**src/rtl/mode_sequencer.sv**
```systemverilog
// rtl/mode_sequencer.sv - sequences vector-processor reset and one-hot mode lines per accepted request
module mode_sequencer #(
  parameter int RST_CYCLES = 2,
  parameter int TIMEOUT    = 1000
) (
  input  logic       clk,
  input  logic       reset,
  input  logic       req_valid,
  input  logic [2:0] req_mode,
  output logic       req_ready,
  input  logic       proc_done,
  output logic       proc_reset,
  output logic       mode_xor,
  output logic       mode_rshift,
  output logic       mode_lshift,
  output logic       mode_ecae,
  output logic       mode_dcae,
  output logic       mode_mul,
  output logic       busy,
  output logic       done,
  output logic       timed_out,
  output logic       err
);

  localparam int CNT_MAX = (RST_CYCLES > TIMEOUT) ? RST_CYCLES : TIMEOUT;
  localparam int CW      = $clog2(CNT_MAX + 1);
  localparam logic [CW-1:0] RST_LAST = CW'(RST_CYCLES - 1);
  localparam logic [CW-1:0] RUN_LAST = CW'((TIMEOUT == 0) ? 0 : TIMEOUT - 1);
  localparam logic [CW-1:0] CNT_SAT  = '1;

  typedef enum logic [1:0] {S_IDLE, S_PRST, S_RUN, S_FINISH} state_t;

  state_t        state_q, state_d;
  logic [CW-1:0] cnt_q, cnt_d;
  logic [2:0]    code_q, code_d;
  logic [5:0]    modes_q, modes_d;
  logic          ready_q, ready_d;
  logic          prst_q, prst_d;
  logic          busy_q, busy_d;
  logic          done_q, done_d;
  logic          to_q, to_d;
  logic          err_q, err_d;

  always_ff @(posedge clk) begin
    if (reset) begin
      state_q <= S_IDLE;
      cnt_q   <= '0;
      code_q  <= '0;
      modes_q <= '0;
      ready_q <= 1'b0;
      prst_q  <= 1'b1;
      busy_q  <= 1'b0;
      done_q  <= 1'b0;
      to_q    <= 1'b0;
      err_q   <= 1'b0;
    end else begin
      state_q <= state_d;
      cnt_q   <= cnt_d;
      code_q  <= code_d;
      modes_q <= modes_d;
      ready_q <= ready_d;
      prst_q  <= prst_d;
      busy_q  <= busy_d;
      done_q  <= done_d;
      to_q    <= to_d;
      err_q   <= err_d;
    end
  end

  always_comb begin
    state_d = state_q;
    cnt_d   = cnt_q;
    code_d  = code_q;
    done_d  = 1'b0;
    to_d    = 1'b0;
    err_d   = 1'b0;
    case (state_q)
      S_IDLE: begin
        if (req_valid && ready_q) begin
          if (req_mode <= 3'd5) begin
            code_d  = req_mode;
            cnt_d   = '0;
            state_d = S_PRST;
          end else begin
            err_d = 1'b1;
          end
        end
      end
      S_PRST: begin
        if (cnt_q == RST_LAST) begin
          cnt_d   = '0;
          state_d = S_RUN;
        end else begin
          cnt_d = cnt_q + 1'b1;
        end
      end
      S_RUN: begin
        // Completion takes priority over a coincident timeout.
        if (proc_done) begin
          state_d = S_FINISH;
          done_d  = 1'b1;
        end else if (TIMEOUT != 0 && cnt_q == RUN_LAST) begin
          state_d = S_FINISH;
          done_d  = 1'b1;
          to_d    = 1'b1;
        end else if (cnt_q != CNT_SAT) begin
          cnt_d = cnt_q + 1'b1;
        end
      end
      S_FINISH: begin
        cnt_d   = '0;
        state_d = S_IDLE;
      end
      default: state_d = S_IDLE;
    endcase

    // Level outputs are registered copies of what the next state implies.
    ready_d = (state_d == S_IDLE);
    busy_d  = (state_d != S_IDLE);
    prst_d  = (state_d != S_RUN);
    modes_d = (state_d == S_RUN) ? (6'b000001 << code_d) : 6'b000000;
  end

  assign req_ready   = ready_q;
  assign proc_reset  = prst_q;
  assign busy        = busy_q;
  assign done        = done_q;
  assign timed_out   = to_q;
  assign err         = err_q;
  assign mode_xor    = modes_q[0];
  assign mode_rshift = modes_q[1];
  assign mode_lshift = modes_q[2];
  assign mode_ecae   = modes_q[3];
  assign mode_dcae   = modes_q[4];
  assign mode_mul    = modes_q[5];

endmodule

```
**config.mk**
```make
export PLATFORM = ihp-sg13g2
export DESIGN_NAME = mode_sequencer
export DESIGN_NICKNAME = d
export VERILOG_FILES = /design/src/rtl/mode_sequencer.sv
export SDC_FILE = /design/constraint.sdc
export NUM_CORES = 1
export LEC_CHECK = 0
export BUFFER_PORTS_ARGS = -buffer_cell sg13g2_buf_2
export CORE_UTILIZATION = 55
export DETAILED_ROUTE_END_ITERATION = 8
export MAX_ROUTING_LAYER = Metal4
export PLACE_DENSITY = 0.78
export SKIP_CTS_REPAIR_TIMING = 1
export SLEW_MARGIN = 10
export SYNTH_ARGS = -nofsm -noshare
export SYNTH_HDL_FRONTEND = slang
export SYNTH_SLANG_ARGS = --single-unit
```
**constraint.sdc**
```tcl
create_clock -name clk -period 1.6 [get_ports clk]
set_input_delay 0.08 -clock clk [delete_from_list [all_inputs] [get_ports clk]]
set_output_delay 0.08 -clock clk [all_outputs]
set_load 0.01 [all_outputs]
```
==> results of run 1 <==
## cells by family after synthesis
family                 count (synthesis)  synth area share, %
AND/OR/NAND/NOR                       81                 31.9
flip-flops                            27                 53.2
AO/OA/AOI/OAI                         26                 10.4
buffers and inverters                  5                 1.61
XOR/XNOR                               2                 1.17
multiplexers                           2                 1.46
other                                  1                0.292
## power by group through the flow
stage	combinational, mW	sequential (mW)	clock (mW)
2_1_floorplan	0.0670	0.942	0
3_3_place_gp	0.0918	0.942	0
3_5_place_dp	0.0933	0.942	0
4_1_cts	0.0939	0.921	0.208
5_1_grt	0.107	0.920	0.232
6_report	0.0960	0.922	0.200
## routing by layer
metal,wire (um),part of all wire (%),up-vias
Metal1,-,-,611
Metal2,2310,56,510
Metal3,1670,40,41
Metal4,171,4.1,0
Metal5,0,0,-
## critical path: stages (launching register included)
cell	delay [ps]
dfrbpq_1	290
nand4_1	300
nor4_2	280
nand2b_2	190
or2_1	90
a221oi_1	70
## stage by stage
| step | setup slack (ps) | instance area [um^2] | util [%] |
|---|---|---|---|
| global route | 142 | 2890 | 67.3 |
| floorplan | 477 | 2670 | - |
| finish | 240 | 2890 | 67.3 |
| CTS | 287 | 2890 | 67.3 |
| global placement | 402 | 2840 | 66.1 |
| detailed placement | 316 | 2840 | 66.1 |
## cell type report
class | instances | area [um^2] | area share (%)
clock buffer | 5 | 45.4 | 1.57
clock inverter | 1 | 5.44 | 0.189
inverter | 3 | 16.3 | 0.566
multi-input combinational | 111 | 1120 | 38.7
sequential | 27 | 1320 | 45.8
tie | 27 | 196 | 6.79
timing repair buffer | 21 | 185 | 6.41
## state kept, by name (all words and copies together), names as in the netlist
name / count
proc_reset: 1
modes_q: 6
code_q: 3
done: 1
timed_out: 1
cnt_q: 10
state_q: 2
err: 1
req_ready: 1
busy: 1
## synth_stat cells (all sizes together)
| cell | instances |
|---|---|
| xor2 | 2 |
| nand3 | 3 |
| or3 | 2 |
| buf | 2 |
| a21oi | 13 |
| o21ai | 8 |
| a221oi | 1 |
| nand2b | 5 |
| a21o | 2 |
| a22oi | 2 |
| or2 | 3 |
| and3 | 1 |
| mux2 | 2 |
| inv | 3 |
| nor3 | 10 |
| nand2 | 8 |
| nand3b | 2 |
| nor2b | 9 |
| nand4 | 4 |
| and2 | 8 |
| nor2 | 14 |
| nor4 | 8 |
| dfrbpq | 27 |
| tiehi | 1 |
| or4 | 4 |
## worst max-delay path by stage
stage,depth (start not counted),slack (ps),endpoint
floorplan,5,480,cnt_q[1]
global placement,5,400,cnt_q[4]
detailed placement,5,320,cnt_q[4]
CTS,5,290,cnt_q[4]
global route,5,140,cnt_q[4]
finish,5,240,cnt_q[4]
==> impl_metrics.tcl, run 1 <==
set metrics [dict create \
    grtUsageTotal_pct 8.50 \
    slew_viol_final 0 \
    slew_headroom_pct 88.9 \
    crit_type "reg2reg" \
    finalHoldViolations 0 \
    antenna_found_initial 0 \
    grt_first_pass_wirelength_um 6970 \
    fin_crit_sh_pct 85.0 \
    p_leak_nw 98.3 \
    drt-total-wl_um 4140 \
    io_buffers 18 \
    synthTopCellsByArea "dfrbpq_1, a21oi_1, nor2_1, nor2b_1, nor3_1" \
    reg2reg_setup_slack_ps 240 \
    power.switching_mw 0.202 \
    synth_top_area_share_pct 53.2 \
    synth_area_per_cell_um2 17.3 \
    total_power_mw 1.22 \
    grt_use_metal3_pct 8.46 \
    fin_skew_ps 17.2 \
    diodes 0 \
    status "finished, final reports clean" \
    cts.sinks 27 \
    ioPinCount 19 \
    setup_viol 0 \
    synth-seq-cells 27 \
    dp_hpwl_um 3200 \
    hold_path.class "in2reg" \
    path_clk_slew_ps 90 \
    clk_latency_ps 210 \
    cp_max_fo 8 \
    worstPathRequired_ps 1680 \
    grt-ovfl-total 0 \
    combPwrFrac_pct 7.9 \
    vias 1162 \
    whs_ps 53.8 \
    p_int_mw 1.02 \
    cts_buffers 5 \
    initial_utilization_pct 58.0 \
    r2r_cells 5 \
    fp-row-count 17 \
    root_buffer "buf_2" \
    gp_congestion 0.590 \
    min_path_cells 2 \
    worst_ep_arrival_time_ps 1440 \
    ys_types 33 \
    final.fill_count 214 \
    post_drt_wl_per_cell_um 21.2 \
    hold_end "state_q[0]" \
    powerDensity_nw_per_um2 422 \
    r2r_end "cnt_q[4]" \
    critPathLaunchType "flip-flop" \
    drc 0 \
    clockBufferDepth 2 \
    ir_worst_vdd_uv 2170 \
    seq_power_share_pct 75.7 \
    clkPwrFrac_pct 16.4 \
    synth_top_cell_by_area "dfrbpq_1" \
    synthesis.area_um2 2490 \
    layout.cells.non_filler 195 \
    min_period_ps 1360 \
    die_x_um 102 \
    crit_start "cnt_q[5]" \
    core_area_um2 4290 \
    fin_tns_setup_ps 0 \
    fin_nets 203 \
    final_cell_mix "dfrbpq_1, tiehi, buf_2" \
    cts.htree.levels 2 \
    rr_startpoint "cnt_q[5]" \
    gr-usage-metal2_pct 16.7 \
    drv_cap 0 \
    via_per_inst 5.96 \
    fanout_violations 0 \
    grt_pass1_vias 1138 \
    switching_share_pct 16.6 \
    placed_cells 189 \
    crit_path_end_kind "flip-flop" \
    fmax_mhz 735 \
    area_growth_pct 16.1 \
    die-area_um2 10500 \
    yosysSeqAreaShare_pct 53.2 \
    tapcell.inserted 0 \
    grt_max_degree 9 \
    grt_use_metal4_pct 0.375 \
    dr.pass1.iters 4 \
    tritoncts "done" \
    drtAntennaViolNets 0 \
    ys.warnings.count 1 \
    layout-drive-gt1-share_pct 15.9 \
    syn_inst 144 \
    die_h_um 102 \
    worstMarginPinSlew_ps 279 \
    grt.busiest_layer "Metal2" \
    min_from "reset" \
    rsz0062_at_grt "no" \
    drt_iter0_drc 115 \
]
Power figures use the tool's default switching activity.
==> run 2, diff against run 1 <==
--- a/config.mk
+++ b/config.mk
@@ -10,6 +10,7 @@
 export DETAILED_ROUTE_END_ITERATION = 8
 export MAX_ROUTING_LAYER = Metal4
 export PLACE_DENSITY = 0.78
+export SETUP_SLACK_MARGIN = 0.5
 export SKIP_CTS_REPAIR_TIMING = 1
 export SLEW_MARGIN = 10
 export SYNTH_ARGS = -nofsm -noshare
==> run 2 against run 1 <==
Effect of this change:
- critical path type unchanged
- largest cell class unchanged
- fmax grew 19%
- clock-buffer cell count stayed put
- first-iteration DRC count increased by 17%
==> impl_metrics.tcl, run 2 (synthesis gave the netlist of run 1 again) <==
set metrics [dict create \
    antenna_found_initial 0 \
    tritoncts "done" \
    cp_cell_sequence "nand4_1, buf_2, nor4_2, nand2b_2, or2_1, a221oi_1" \
    cts.sinks 27 \
    cp_num_buf_inv 1 \
    fin_tns_setup_ps 0 \
    powerDensity_nw_per_um2 385 \
    worstMarginPinSlew_ps 210 \
    power.switching_mw 0.201 \
    switching_share_pct 16.3 \
    diodes 0 \
    crit_family "simple AND/OR/NAND/NOR gates" \
    drt-total-wl_um 4670 \
    fin_nets 230 \
    seq_power_share_pct 75.4 \
    vias 1278 \
    dr.pass1.iters 4 \
    fin_ws_ps 452 \
    critPathLaunchType "flip-flop" \
    slowest_delay_ps 240 \
    grt_max_degree 9 \
    ir_worst_vdd_uv 1700 \
    drtAntennaViolNets 0 \
    grt-ovfl-total 0 \
    layout.cells.non_filler 222 \
    largest_reg_flops 10 \
    final_cell_mix "buf_1, tiehi, buf_2" \
    layout-drive-gt1-share_pct 26.1 \
    setup_viol 0 \
    place_ws_ps 381 \
    fp-row-count 17 \
    total_power_mw 1.23 \
    path_clk_slew_ps 60 \
    dp_hpwl_um 3140 \
    p_leak_nw 88.8 \
    drc 0 \
    grt_pass1_vias 1117 \
    placed_cells 189 \
    combPwrFrac_pct 9.0 \
    finalHoldViolations 0 \
    worst_ep_arrival_time_ps 1220 \
    post-route-cell-area_um2 3190 \
    slew_viol_final 0 \
    crit_path_end_kind "flip-flop" \
    rsz0062_at_grt "yes" \
    initial_utilization_pct 58.0 \
    clockBufferDepth 2 \
    slew_headroom_pct 91.6 \
    die_h_um 102 \
    whs_ps 55.7 \
    post_drt_wl_per_cell_um 21.0 \
    hold_path.class "in2reg" \
    clk_latency_ps 200 \
    grt_first_pass_wirelength_um 6600 \
    reg_top3 "cnt_q: 10 flops, modes_q: 6 flops, code_q: 3 flops" \
    die_x_um 102 \
    tapcell.inserted 0 \
    io_buffers 18 \
    fanout_violations 0 \
    fin_skew_ps 8.85 \
    via_per_inst 5.76 \
    root_buffer "buf_2" \
    cts_buffers 5 \
    min_period_ps 1150 \
    drt_iter0_drc 134 \
    placedInstanceArea_um2 2840 \
    status "finished, final reports clean" \
    core_area_um2 4290 \
    worstPathRequired_ps 1670 \
    final_common_cell "buf_1" \
    multi_input_area_um2 1200 \
    ioPinCount 19 \
    grtUsageTotal_pct 7.89 \
    final.fill_count 174 \
    largest-register "cnt_q" \
    crit_type "reg2reg" \
    final_util_pct 74.3 \
    die-area_um2 10500 \
    cts.htree.levels 2 \
    area_growth_pct 28.2 \
    area.sequential_um2 1340 \
    cp_max_fo 7 \
    p_int_mw 1.03 \
    cp_slowest_cell "dfrbpq_2" \
    gp_congestion 0.588 \
    fin_crit_sh_pct 71.7 \
    drv_cap 0 \
    clkPwrFrac_pct 15.6 \
    fmax_mhz 871 \
]
run 2: cell count changes in the layout (fill, tap and decap cells not counted), moves of 2 or more:
cell / delta
buf_1: +25
dfrbpq_1: -11
dfrbpq_2: +11
nor3_1: -5
nor3_2: +5
nor2_1: -3
nor2_2: +3
buf_2: +2
nor4_1: -2
nor4_2: +2
run 2: power by group through the flow:
stage | registers, mW | clock network, mW | logic (mW)
after floorplan | 0.942 | 0 | 0.0670
after global placement | 0.942 | 0 | 0.0929
after detailed placement | 0.942 | 0 | 0.0939
after CTS | 0.922 | 0.198 | 0.0946
after global routing | 0.923 | 0.221 | 0.123
final | 0.925 | 0.191 | 0.111
run 2: metal layers:
layer | GRT usage [%] | routed length, um | share of wire (%)
Metal2 | 16.0 | 2550 | 54
Metal3 | 7.47 | 1780 | 38
Metal4 | 0.375 | 342 | 7.3
Metal5 | - | 0 | 0
run 2: area by class of cell:
class / instances / area share (%)
multi-input cells: 111 / 37.5
tie cells: 27 / 6.15
clock inverters: 1 / 0.171
inverters: 3 / 0.513
repair buffers: 48 / 12.1
clock buffers: 5 / 1.42
flip-flops and latches: 27 / 42.1
run 2: path summary, 6_finish.rpt:
check | depth (start not counted) | endpoint | startpoint | slack [ps]
max | 6 | cnt_q[4] | cnt_q[5] | 450
min | 2 | cnt_q[6] | reset | 60
max reg2reg | 6 | cnt_q[4] | cnt_q[5] | 450
min reg2reg | 2 | cnt_q[8] | cnt_q[8] | 330
==> run 3, diff against run 2 <==
==> constraint.sdc (replaced) <==
create_clock -name clk -period 1.2 [get_ports clk]
set_input_delay 0.06 -clock clk [delete_from_list [all_inputs] [get_ports clk]]
set_output_delay 0.06 -clock clk [all_outputs]
set_load 0.01 [all_outputs]
==> run 3 against run 2 <==
Effect of this change:
- register-to-register slack got worse by 450 ps
- largest power group unchanged
- clock skew rose by 5.2 ps
- wire length rose by 4.7%
- fmax fell by 3.9%
==> impl_metrics.tcl, run 3 (synthesis gave the netlist of run 1 again) <==
set metrics [dict create \
    reg_top3 "cnt_q: 10 flops, modes_q: 6 flops, code_q: 3 flops" \
    worst_ep_arrival_time_ps 1300 \
    min_path_cells 3 \
    die_x_um 102 \
    final_cell_mix "buf_1, buf_2, tiehi" \
    drtAntennaViolNets 0 \
    area_growth_pct 33.9 \
    finalHoldViolations 0 \
    cp_slowest_cell "nor4_2" \
    path_clk_slew_ps 80 \
    rsz0062_at_grt "yes" \
    gp_congestion 0.592 \
    largest-register "cnt_q" \
    worstMarginPinSlew_ps 318 \
    drv_cap 0 \
    fin_skew_ps 14.1 \
    clockBufferDepth 2 \
    area.sequential_um2 1340 \
    cts.htree.levels 2 \
    vias 1335 \
    grt-ovfl-total 0 \
    whs_ps 64.5 \
    post_drt_wl_per_cell_um 20.7 \
    die_h_um 102 \
    dr.pass1.iters 4 \
    powerDensity_nw_per_um2 507 \
    setup_viol 0 \
    slew_viol_final 0 \
    die-area_um2 10500 \
    diodes 0 \
    drt-total-wl_um 4890 \
    tritoncts "done" \
    antenna_found_initial 0 \
    cp_cell_sequence "nand4_1, buf_1, nor4_2, buf_1, nor4_2, xor2_1, and2_1" \
    critPathLaunchType "flip-flop" \
    total_power_mw 1.69 \
    fanout_violations 0 \
    grtUsageTotal_pct 8.42 \
    min_period_ps 1190 \
    fp-row-count 17 \
    ioPinCount 19 \
    dp_hpwl_um 3190 \
    p_leak_nw 77.0 \
    cp_max_fo 5 \
    worstPathRequired_ps 1300 \
    fin_nets 242 \
    fmax_mhz 838 \
    grt_max_degree 9 \
    initial_utilization_pct 58.0 \
    grt_first_pass_wirelength_um 6850 \
    largest_reg_flops 10 \
    tapcell.inserted 0 \
    drc 0 \
    root_buffer "buf_2" \
    core_area_um2 4290 \
    drt_iter0_drc 268 \
    cts.sinks 27 \
    crit_type "reg2reg" \
    status "finished, final reports clean" \
    final_common_cell "buf_1" \
    slew_headroom_pct 87.3 \
    final_util_pct 77.7 \
    via_per_inst 5.66 \
    crit_path_end_kind "flip-flop" \
    r2r_cells 7 \
    ir_worst_vdd_uv 2570 \
    clk_latency_ps 210 \
    slowest_delay_ps 230 \
    io_buffers 18 \
    grt_pass1_vias 1117 \
    hold_path.class "in2reg" \
    cts_buffers 5 \
    fin_crit_sh_pct 99.5 \
    layout-drive-gt1-share_pct 30.9 \
    final.fill_count 185 \
    multi_input_area_um2 1220 \
]
run 3: cell count changes in the layout (fill, tap and decap cells not counted), moves of 2 or more:
cell and delta:
nand2_1 -2, buf_1 +7, nand2_2 +2, buf_2 +7
run 3: path summary, 6_finish.rpt:
kind                                   from  endpoint  slack, ps
worst min register to register     cnt_q[8]  cnt_q[8]        350
worst min-delay path            req_mode[2]       err         60
worst max register to register     cnt_q[0]  cnt_q[2]          6
worst max-delay path               cnt_q[0]  cnt_q[2]          6
run 3: per-stage QoR:
stage	TNS [ps]	setup slack, ps	cells	cell area, um^2
2_1_floorplan	0	173	170	2730
3_3_place_gp	0	55.0	192	2910
3_5_place_dp	0	39.7	192	2910
4_1_cts	0	24.8	200	2980
5_1_grt	-1090	-93.4	236	3330
6_report	0	6.12	236	3330
run 3: cell type report:
class,count,area share (%)
sequential,27,40.4
multi-input combinational,111,36.7
timing repair buffer,60,14.6
tie,27,5.89
clock buffer,7,1.80
inverter,3,0.490
clock inverter,1,0.163
run 3: critical path, delay by kind of cell, from the launching register on:
family        cells  cell delay, ps
buf+inv           2             240
simple gates      4             520
flops             1             220
xor+xnor          1             110
run 3: metal layers:
layer | routed length [um] | part of all wire (%) | vias to the layer above | track usage (%)
Metal5 | 0 | 0 | - | -
Metal2 | 2550 | 52 | 568 | 16.8
Metal1 | - | - | 692 | -
Metal4 | 474 | 9.7 | 0 | 0.0938
Metal3 | 1870 | 38 | 75 | 8.39
run 3: report_power, final:
group	internal, mW	switching (mW)
Combinational	0.0693	0.0997
Sequential	1.22	0.00709
Clock	0.105	0.181
